--- src/rtl/store_unit.sv ---
// store_unit: MIPS store path; places data in byte lanes, builds strobes, checks alignment.
// Build option STORE_ZERO_LANES_EN zeroes inactive byte lanes in mem_wdata.
module store_unit #(
    parameter int WORD_SIZE = 32,
    parameter int ADDR_W    = 32
) (
    input  logic                 clk,
    input  logic                 rst_n,
    input  logic                 req_valid,
    output logic                 req_ready,
    input  logic [ADDR_W-1:0]    req_addr,
    input  logic [WORD_SIZE-1:0] req_data,
    input  logic [1:0]           req_size,
    output logic                 mem_wvalid,
    input  logic                 mem_wready,
    output logic [ADDR_W-1:0]    mem_waddr,
    output logic [WORD_SIZE-1:0] mem_wdata,
    output logic [3:0]           mem_wstrb,
    output logic                 done,
    output logic                 misalign,
    output logic                 busy
);

    typedef enum logic [1:0] {
        IDLE  = 2'd0,
        ISSUE = 2'd1,
        ERR   = 2'd2
    } state_t;

    state_t               state;
    state_t               state_nx;
    logic                 accept;
    logic                 bad;
    logic [3:0]           strb_c;
    logic [WORD_SIZE-1:0] rep_c;
    logic [WORD_SIZE-1:0] wdata_c;
    logic                 done_q;

    assign accept = req_valid && req_ready;
    assign done   = done_q;

    // Size decode: replicate the narrow value, pick lanes, flag misalignment
    always_comb begin
        bad    = 1'b0;
        strb_c = 4'b0000;
        rep_c  = '0;
        unique case (1'b1)
            req_size == 2'b00: begin
                strb_c = 4'b0001 << req_addr[1:0];
                rep_c  = {4{req_data[7:0]}};
            end
            req_size == 2'b01: begin
                bad    = req_addr[0];
                strb_c = req_addr[1] ? 4'b1100 : 4'b0011;
                rep_c  = {2{req_data[15:0]}};
            end
            req_size == 2'b10: begin
                bad    = |req_addr[1:0];
                strb_c = 4'b1111;
                rep_c  = req_data;
            end
            default: bad = 1'b1;
        endcase
    end

`ifdef STORE_ZERO_LANES_EN
    logic [WORD_SIZE-1:0] lane_mask;

    assign lane_mask = {{8{strb_c[3]}}, {8{strb_c[2]}},
                        {8{strb_c[1]}}, {8{strb_c[0]}}};
    assign wdata_c   = rep_c & lane_mask;
`else
    assign wdata_c   = rep_c;
`endif

    always_ff @(posedge clk or negedge rst_n) begin
        if (!rst_n) begin
            state <= IDLE;
        end else begin
            state <= state_nx;
        end
    end

    always_comb begin
        state_nx = state;
        case (state)
            IDLE: begin
                if (accept) begin
                    state_nx = bad ? ERR : ISSUE;
                end
            end
            ISSUE: begin
                if (mem_wready) begin
                    state_nx = IDLE;
                end
            end
            ERR:     state_nx = IDLE;
            default: state_nx = IDLE;
        endcase
    end

    always_comb begin
        req_ready  = 1'b0;
        busy       = 1'b1;
        mem_wvalid = 1'b0;
        misalign   = 1'b0;
        case (state)
            IDLE: begin
                req_ready = 1'b1;
                busy      = 1'b0;
            end
            ISSUE:   mem_wvalid = 1'b1;
            ERR:     misalign   = 1'b1;
            default: busy       = 1'b1;
        endcase
    end

    // Write beat is captured once and held for the whole ISSUE stall
    always_ff @(posedge clk or negedge rst_n) begin
        if (!rst_n) begin
            mem_waddr <= '0;
            mem_wdata <= '0;
            mem_wstrb <= 4'b0000;
            done_q    <= 1'b0;
        end else begin
            done_q <= (state == ISSUE) && mem_wready;
            if (accept && !bad) begin
                mem_waddr <= {req_addr[ADDR_W-1:2], 2'b00};
                mem_wdata <= wdata_c;
                mem_wstrb <= strb_c;
            end
        end
    end

endmodule

--- config.mk ---
export PLATFORM = asap7
export DESIGN_NAME = store_unit
export DESIGN_NICKNAME = d
export VERILOG_FILES = /design/src/rtl/store_unit.sv
export SDC_FILE = /design/constraint.sdc
export NUM_CORES = 1
export LEC_CHECK = 0
export ABC_AREA = 1
export BUFFER_PORTS_ARGS = -buffer_cell BUFx4_ASAP7_75t_R
export CAP_MARGIN = 20
export CORE_MARGIN = 3
export CORE_UTILIZATION = 45
export CORNER = TC
export CTS_BUF_LIST = BUFx8_ASAP7_75t_R BUFx16f_ASAP7_75t_R
export DETAILED_ROUTE_END_ITERATION = 10
export HOLD_SLACK_MARGIN = 3.0
export PLACE_DENSITY = 0.77
export SLEW_MARGIN = 10
export SYNTH_ARGS = -nofsm -noshare
export SYNTH_HDL_FRONTEND = slang
export SYNTH_SLANG_ARGS = --single-unit
--- constraint.sdc ---
# times in ps, capacitances in fF
create_clock -name clk -period 230 [get_ports clk]
set_clock_uncertainty 20 [all_clocks]
set_input_delay 11.5 -clock clk [delete_from_list [all_inputs] [get_ports clk]]
set_output_delay 11.5 -clock clk [all_outputs]
set_load 1 [all_outputs]
==> results of run 1 <==
routing by layer:
layer	share of wire	vias to the layer above
M1	-	2041
M2	0.30	2855
M3	0.47	364
M4	0.17	78
M5	0.063	0
M6	0	0
M7	0	-
power by group:
part / switching [W] / internal [W]
logic: 0.000347 / 0.000327
clock network: 0.000134 / 0.000195
registers: 0.0000291 / 0.000431
total: 0.000511 / 0.000952
stage by stage:
stage,setup WS (ps),instances,hold WS [ps],util
final,3.644,899,-2.070,0.7459
after global placement,10.23,703,12.41,0.6192
after CTS,1.336,866,-31.26,0.7252
after detailed placement,3.978,703,12.20,0.6192
after floorplan,-2.277,493,-29.66,-
after global routing,0.1990,899,1.788,0.7459
state kept, by name, indices dropped and copies added, names as in the netlist:
signal / count
mem_waddr: 30
mem_wstrb: 4
done: 1
state: 2
mem_wdata: 32
worst max path at each step:
| stage | startpoint | cells after the start | end | slack, ps |
|---|---|---|---|---|
| floorplan | state[1]$_DFFE_PN0P_ | 5 | mem_waddr[2]$_DFFE_PN0P_ | -2 |
| global placement | state[0]$_DFFE_PN0P_ | 4 | mem_wdata[28]$_DFFE_PN0P_ | 10 |
| detailed placement | state[0]$_DFFE_PN0P_ | 4 | mem_waddr[4]$_DFFE_PN0P_ | 4 |
| CTS | state[1]$_DFFE_PN0P_ | 4 | busy | 1 |
| global route | state[1]$_DFFE_PN0P_ | 4 | busy | 0.2 |
| finish | state[1]$_DFFE_PN0P_ | 4 | mem_waddr[4]$_DFFE_PN0P_ | 4 |
cell type report:
type | instances | area, µm²
Inverter | 103 | 4.622
Tie cell | 71 | 3.106
Tap cell | 82 | 2.391
Timing Repair Buffer | 340 | 30.02
Clock inverter | 3 | 0.2041
Sequential cell | 69 | 26.16
Clock buffer | 13 | 2.274
Fill cell | 584 | 32.05
Multi-Input combinational cell | 218 | 25.31
cells in the final DEF, fill, tap and decap left out:
cell type	instances
BUFx4f	4
AOI22x1	16
NAND2x1	18
BUFx3	10
NAND3x1	9
DFFASRHQNx1	69
XOR2x2	1
BUFx6f	8
TIELOx1	2
INVx1	98
AND3x4	1
TIEHIx1	69
AND2x2	2
BUFx8	14
INVx2	5
AND2x4	2
AND3x1	9
BUFx4	136
NOR2x2	1
BUFx2	179
INVx4	2
OAI21x1	143
BUFx10	2
NOR2x1	11
AOI21x1	4
OR2x2	1
INVx3	1
cells by family after synthesis:
family	after synthesis
compound gates	163
buf+inv	135
flops	69
simple gates	54
other cells	2
xor+xnor	1
repair_timing:
action,in CTS,in global routing
pin swaps,1,1
setup buffers,0,0
setup endpoints to repair,3,4
hold buffers,147,33
gates resized for setup,6,4
hold endpoints to repair,138,94
worst min-delay path: cells and delay by family:
| family | cells | cell delay (ps) |
|---|---|---|
| buffers and inverters | 4 | 90 |
==> results.toml, run 1 <==
[outcome]
violations = "negative hold slack"
status = "complete, but fails checks"

[synthesis]
yosysSeqAreaShare = 0.4451
synth_area_leader_cell = "DFFASRHQNx1"
post_synth_inst_count = 424
synthesized_area_fraction_occupied_by_adder_cells = 0
syn_area_per_cell_um2 = 0.1386
synth_cell_type_count = 20
synth-async-reset-ratio = 1.000
cell_area_after_technology_mapping_um2 = 58.77
synth-compound-area-share = 0.3314
dominant_combinational_cell_family_by_area_after_synthesis = "compound AO/OA/AOI/OAI gates"
synthesis_warnings = 1
synthMostInstantiatedCell = "OAI21x1"
synth-seq-cells = 69
yosysTopAreaCellShare = 0.4451
synth.top_cells.by_count = "143 x OAI21x1, 100 x INVx1, 69 x DFFASRHQNx1, 18 x NAND2x1, 16 x AOI22x1"
yosys.area_share.xor_xnor = 0.002729
top_cells_by_area_in_the_synthesized_netlist = "DFFASRHQNx1 45%, OAI21x1 28%, INVx1 7.4%"
synth_simple_gate_area_frac = 0.09253
synth-main-ff-cell = "DFFASRHQNx1"

[cts]
cts.reportedPaths.clkPinSlew_ps = 15
htree_levels = 3
clockBufferDepth = 2
cts.sinks = 69
cts_root_buffer = "BUFx8"
clock_latency_ps = 53
cts_tree = "built"
inserted_clock_buffers = 9

[drt]
dr_wl_m4_um = 311
drc = 0
iteration_0_drc_count_of_the_detailed_router = 147
dr.pass1.iters = 3
routed-wl-m3_um = 870
wirelength_m2_um = 561
post_detailed_route_count_of_antenna_violating_nets = 0
finalWirelength_mm = 1.860
route.detailed.wl_per_inst_um = 2.069
routed-via-count = 5338
viasPerCell = 5.938

[critical_path]
reg2reg_from = "state[1]$_DFFE_PN0P_"
path_delay_family = "flip-flops"
timing.critical_path.to_type = "flop"
slowest_delay_ps = 62
timing_worst_setup_path_type = "flop to flop"
r2r_setup_slack_ps = 4
startpoint_type = "flop"
crit_required_ps = 243
path_max_fanout = 25
timing.critical_path.buf_inv = 1
cp_slowest_cell = "DFFASRHQNx1"
path_cells = "AND3x4, NAND3x1, BUFx10, OAI21x1"
arrival_time_of_the_worst_setup_path_ps = 240
r2r-end = "mem_waddr[4]$_DFFE_PN0P_"
r2r.worst_path.cells = 4

[global_routing]
maximum_number_of_pins_on_one_net_before_global_route_repair = 70
grt-busiest-layer = "M3"
first_pass_grt_wire_length_mm = 2.768
grtUsagem2 = 0.1319
globalRoutem3Util = 0.1403
first_global_vias = 5014
globalRoutem4Util = 0.05442
tot_gr_track_use = 0.07278
global_route.overflow_total = 0

[floorplanning]
core-area_um2 = 126.1
fp.dieArea_um2 = 303.7
top_level_ports = 143
floorplan.rows = 41
dieWidth_um = 17.43
initial_utilization = 0.4660
chipHeight_um = 17.43

[sta]
worstMarginPinSlew_ps = 128.4
clock.fmax_mhz = 4418
slew_viol_final = 0
hold_slack_ps = -2.070
grt_setup_unrepaired = "no"
timing.setup.tns_ps = 0
period_share = 0.9842
slew_headroom = 0.5989
post-route-min-period_ps = 226.4
final_hold_viol_count = 2
final-setup-viol-count = 0

[worst_hold_path]
min-delay-path-class = "primary input to async pin"

[pwr]
fin_total_pwr_w = 0.001463
power.density_mw_per_mm2 = 15550
vdd_ir_drop_max_uv = 5504
p_leak_nw = 70.28

[place]
gp_congestion = 0.5375
post-dp-hpwl_mm = 1.330
port-buffer-count = 140
postPlaceCellArea_um2 = 78.11

[finish]
fraction_of_layout_instances_using_a_drive_strength_above_1 = 0.4517
diodes = 0
area_growth_syn_to_layout_pct = 60.08
layout.cell_area.non_filler_um2 = 94.08
nNetsFinal = 882

[job]
cap_violations = 0
Power figures use the tool's default switching activity.
==> run 2: changes to the inputs <==
--- a/config.mk
+++ b/config.mk
@@ -14,7 +14,8 @@
 export CTS_BUF_LIST = BUFx8_ASAP7_75t_R BUFx16f_ASAP7_75t_R
 export DETAILED_ROUTE_END_ITERATION = 10
 export HOLD_SLACK_MARGIN = 3.0
-export PLACE_DENSITY = 0.77
+export PLACE_DENSITY = 0.74
+export SKIP_CTS_REPAIR_TIMING = 1
 export SLEW_MARGIN = 10
 export SYNTH_ARGS = -nofsm -noshare
 export SYNTH_HDL_FRONTEND = slang
==> constraint.sdc (replaced) <==
# times in ps, capacitances in fF
create_clock -name clk -period 240 [get_ports clk]
set_clock_uncertainty 20 [all_clocks]
set_input_delay 12 -clock clk [delete_from_list [all_inputs] [get_ports clk]]
set_output_delay 12 -clock clk [all_outputs]
set_load 1 [all_outputs]
==> results.toml, run 2 (same netlist as run 1, synthesis figures left out) <==
[outcome]
status = "complete, but fails checks"
violations = "negative hold slack"

[floorplanning]
dieWidth_um = 17.43
chipHeight_um = 17.43
core-area_um2 = 126.1
top_level_ports = 143
floorplan.rows = 41
fp.dieArea_um2 = 303.7
initial_utilization = 0.4660

[critical_path]
timing_worst_setup_path_type = "flop to flop"
path_cells = "AND3x4, NAND3x1, BUFx3, OAI21x1, BUFx2"
timing.critical_path.to_type = "flop"
cp_slowest_cell = "DFFASRHQNx1"
path_max_fanout = 7
startpoint_type = "flop"
crit_required_ps = 268
slowest_delay_ps = 67
arrival_time_of_the_worst_setup_path_ps = 258

[place]
port-buffer-count = 140
gp_congestion = 0.5369
postPlaceCellArea_um2 = 77.74
post-dp-hpwl_mm = 1.312

[drt]
dr.pass1.iters = 4
viasPerCell = 5.946
dr_wl_m4_um = 290
wirelength_m2_um = 584
route.detailed.wl_per_inst_um = 2.087
routed-via-count = 5108
routed-wl-m3_um = 812
route.top_layer_used = "M5"
finalWirelength_mm = 1.793
drc = 0
post_detailed_route_count_of_antenna_violating_nets = 0
iteration_0_drc_count_of_the_detailed_router = 112

[cts]
inserted_clock_buffers = 9
htree_levels = 3
cts.reportedPaths.clkPinSlew_ps = 15
cts.sinks = 69
clockBufferDepth = 2
cts_root_buffer = "BUFx8"
cts_tree = "built"
clock_latency_ps = 52

[sta]
post-route-min-period_ps = 230.1
final_hold_viol_count = 96
worstMarginPinSlew_ps = 175.3
period_share = 0.9586
clock.fmax_mhz = 4346
slew_headroom = 0.4521
final-setup-viol-count = 0
hold_slack_ps = -31.80
slew_viol_final = 0
grt_setup_unrepaired = "no"

[global_routing]
first_global_vias = 4196
global_route.overflow_total = 0
tot_gr_track_use = 0.06383
first_pass_grt_wire_length_mm = 2.415
maximum_number_of_pins_on_one_net_before_global_route_repair = 70

[finish]
nNetsFinal = 844
largest_register_ff_count = 32
layout_commonest_cell = "BUFx2"
registers.top_by_ff_count = "mem_wdata"
biggestRegsByFlops = "mem_wdata: 32 flops, mem_waddr: 30 flops, mem_wstrb: 4 flops"
final_cell_mix = "144 x BUFx2, 143 x OAI21x1, 140 x BUFx4"
diodes = 0
fraction_of_layout_instances_using_a_drive_strength_above_1 = 0.4196
layout.filler_cells = 632
layout.cell_area.non_filler_um2 = 90.45
area_growth_syn_to_layout_pct = 53.91

[pwr]
power.density_mw_per_mm2 = 14980
p_leak_nw = 66.21
vdd_ir_drop_max_uv = 6462
fin_total_pwr_w = 0.001355

[worst_hold_path]
min-delay-path-class = "primary input to async pin"

[job]
cap_violations = 0
==> run 2: cell types whose count changed in the layout (fill, tap and decap cells not counted), sizes merged <==
cell  change
INV       -1
BUF      -39
==> run 2: worst paths after layout <==
kind                                              to  cells after the start                startpoint  slack, ps
setup / recovery                state[0]$_DFFE_PN0P_                      5      state[0]$_DFFE_PN0P_         10
hold reg to reg             mem_waddr[4]$_DFFE_PN0P_                      3  mem_waddr[4]$_DFFE_PN0P_         45
hold / removal             mem_waddr[12]$_DFFE_PN0P_                      1                     rst_n        -32
setup reg to reg                state[0]$_DFFE_PN0P_                      5      state[0]$_DFFE_PN0P_         10
max in group asynchronous  mem_wdata[15]$_DFFE_PN0P_                      1                     rst_n        186
min in group clk            mem_wdata[8]$_DFFE_PN0P_                      3               req_data[8]        -31
==> run 2: metrics by stage <==
stage	worst slack [ps]	instances	util	setup TNS [ps]	hold WS, ps
floorplan	-3.884	493	-	-104.1	-29.16
global placement	14.92	701	0.6163	0	12.00
detailed placement	10.95	701	0.6163	0	12.15
CTS	9.273	715	0.6339	0	-46.76
global route	2.481	859	0.7171	0	-30.69
finish	9.925	859	0.7171	0	-31.80
==> run 2: power by group <==
part / internal [W] / switching [W]
Combinational: 0.000301 / 0.000324
Clock: 0.000171 / 0.000119
Sequential: 0.000413 / 0.0000272
==> run 2: layout make-up <==
cell class | count | area, µm² | share of cell area
tie | 71 | 3.106 | 0.03433
inverter | 103 | 4.564 | 0.05045
clock inverter | 2 | 0.1166 | 0.001289
clock buffer | 12 | 2.100 | 0.02321
tap | 82 | 2.391 | 0.02643
multi-input combinational | 218 | 25.19 | 0.2785
sequential | 69 | 26.16 | 0.2892
timing repair buffer | 302 | 26.83 | 0.2966
==> run 2: worst max-delay path: cells and delay by family (launching register included) <==
family	cells	cell delay (ps)
buffers and inverters	2	58
AND/OR/NAND/NOR	2	66
flip-flops	1	67
AO/OA/AOI/OAI	1	14
==> run 2: per-layer routing <==
layer / GRT usage / up-vias
M4: 0.05442 / 73
M7: 0 / -
M1: - / 1963
M3: 0.1077 / 318
M2: 0.1262 / 2754
M6: 0 / 0
M5: 0.02991 / 0
==> run 3: changes to the inputs <==
--- a/config.mk
+++ b/config.mk
@@ -11,10 +11,9 @@
 export CORE_MARGIN = 3
 export CORE_UTILIZATION = 45
 export CORNER = TC
-export CTS_BUF_LIST = BUFx8_ASAP7_75t_R BUFx16f_ASAP7_75t_R
 export DETAILED_ROUTE_END_ITERATION = 10
 export HOLD_SLACK_MARGIN = 3.0
-export PLACE_DENSITY = 0.74
+export PLACE_DENSITY = 0.76
 export SKIP_CTS_REPAIR_TIMING = 1
 export SLEW_MARGIN = 10
 export SYNTH_ARGS = -nofsm -noshare
==> results.toml, run 3 (same netlist as run 1, synthesis figures left out) <==
[outcome]
status = "complete, but fails checks"
violations = "negative hold slack"

[sta]
final_hold_viol_count = 100
layout_setup_ws_ps = 2.167
clock.fmax_mhz = 4205
hold_slack_ps = -45.45
period_share = 0.9910
final-setup-viol-count = 0
worstMarginPinSlew_ps = 189.1
slew_headroom = 0.4090
slew_viol_final = 0
post-route-min-period_ps = 237.8
grt_setup_unrepaired = "yes"

[finish]
finish.utilization = 0.7211
registers.top_by_ff_count = "mem_wdata"
diodes = 0
biggestRegsByFlops = "mem_wdata: 32 flops, mem_waddr: 30 flops, mem_wstrb: 4 flops"
fraction_of_layout_instances_using_a_drive_strength_above_1 = 0.4256
layout.cell_area.non_filler_um2 = 90.95
layout_commonest_cell = "BUFx4"
area_growth_syn_to_layout_pct = 54.75
largest_register_ff_count = 32
layout.filler_cells = 626
final_cell_mix = "147 x BUFx4, 146 x BUFx2, 143 x OAI21x1"
nNetsFinal = 845

[critical_path]
r2r_setup_slack_ps = 3
timing.critical_path.to_type = "output pin"
arrival_time_of_the_worst_setup_path_ps = 206
worst_setup_path_startpoint = "state[0]$_DFFE_PN0P_"
r2r-end = "mem_waddr[7]$_DFFE_PN0P_"
crit_required_ps = 208
timing_worst_setup_path_type = "flop to output pin"
path_max_fanout = 3
setup.worst_path.end = "mem_wvalid"
r2r.worst_path.cells = 5
startpoint_type = "flop"
reg2reg_from = "state[0]$_DFFE_PN0P_"

[place]
placement.setup.worst_slack_ps = 8.587
postPlaceCellArea_um2 = 77.80
post-dp-hpwl_mm = 1.292
gp_congestion = 0.5351
port-buffer-count = 140

[drt]
drc = 0
dr.pass1.iters = 3
viasPerCell = 5.942
post_detailed_route_count_of_antenna_violating_nets = 0
iteration_0_drc_count_of_the_detailed_router = 82
wirelength_m2_um = 585
dr_wl_m4_um = 289
routed-via-count = 5122
finalWirelength_mm = 1.802
route.detailed.wl_per_inst_um = 2.090
routed-wl-m3_um = 813

[floorplanning]
top_level_ports = 143
dieWidth_um = 17.43
floorplan.rows = 41
fp.dieArea_um2 = 303.7
initial_utilization = 0.4660
chipHeight_um = 17.43
core-area_um2 = 126.1

[cts]
clockBufferDepth = 2
cts_root_buffer = "BUFx4"
cts.reportedPaths.clkPinSlew_ps = 22
clock_latency_ps = 62
htree_levels = 3
cts_tree = "built"
inserted_clock_buffers = 9
cts.sinks = 69

[job]
cap_violations = 0

[pwr]
power.density_mw_per_mm2 = 14570
p_leak_nw = 67.23
vdd_ir_drop_max_uv = 5750

[global_routing]
maximum_number_of_pins_on_one_net_before_global_route_repair = 70
first_pass_grt_wire_length_mm = 2.424
first_global_vias = 4283
tot_gr_track_use = 0.06388
global_route.overflow_total = 0

[worst_hold_path]
min-delay-path-class = "primary input to async pin"
-- run 3: changes by cell type in the layout (fill, tap and decap cells not counted), moves of 2 or more --
| cell | change |
|---|---|
| BUFx4 | +7 |
| INVx1 | -2 |
| AND2x4 | +2 |
| BUFx6f | -2 |
| BUFx2 | +2 |
| BUFx4f | +2 |
| AND2x2 | -2 |
| BUFx8 | -9 |
-- run 3: final cells by class --
| cell class | instances | area (µm²) | area share |
|---|---|---|---|
| repair buffers | 303 | 27.40 | 0.3012 |
| flip-flops and latches | 69 | 26.16 | 0.2876 |
| multi-input cells | 218 | 25.44 | 0.2797 |
| inverters | 103 | 4.578 | 0.05034 |
| tie cells | 71 | 3.106 | 0.03415 |
| well taps | 82 | 2.391 | 0.02629 |
| clock buffers | 14 | 1.720 | 0.01892 |
| clock inverters | 2 | 0.1604 | 0.001763 |
-- run 3: through the flow --
| stage | total power, W | hold WS (ps) | cells | TNS, ps |
|---|---|---|---|---|
| 5_1_grt | 0.001383 | -44.79 | 862 | -5.381 |
| 3_5_place_dp | 0.001036 | 12.09 | 699 | 0 |
| 4_1_cts | 0.001287 | -57.99 | 715 | -2.181 |
| 2_1_floorplan | 0.0007810 | -29.16 | 493 | -104.1 |
| 6_report | 0.001325 | -45.45 | 862 | 0 |
| 3_3_place_gp | 0.001028 | 11.96 | 699 | 0 |
-- run 3: worst max-delay path, cell delays in order (launching register included) --
cell,delay [ps]
DFFASRHQNx1,70
INVx1,27
AND2x4,24
BUFx4,23
-- run 3: report_power, final --
part           switching, W  internal [W]  total (W)
Combinational      0.000326      0.000306   0.000632
Sequential        0.0000276      0.000411   0.000438
Clock              0.000121      0.000134   0.000255
Total              0.000475      0.000850    0.00132
-- run 3: worst min path at each step --
stage                     from                  endpoint  slack [ps]  depth (start not counted)
finish                   rst_n  mem_waddr[8]$_DFFE_PN0P_         -45                          1
global route             rst_n  mem_waddr[8]$_DFFE_PN0P_         -45                          1
global placement    mem_wready      state[0]$_DFFE_PN0P_          12                          2
floorplan                rst_n            done$_DFF_PN0_         -29                          0
detailed placement  mem_wready      state[0]$_DFFE_PN0P_          12                          2
CTS                 mem_wready      state[0]$_DFFE_PN0P_         -58                          2
-- run 3: metal layers --
metal / share of wire / track usage
M2: 0.32 / 0.1269
M3: 0.45 / 0.1064
M4: 0.16 / 0.05288
M5: 0.063 / 0.03268
M6: 0 / 0
M7: 0 / 0
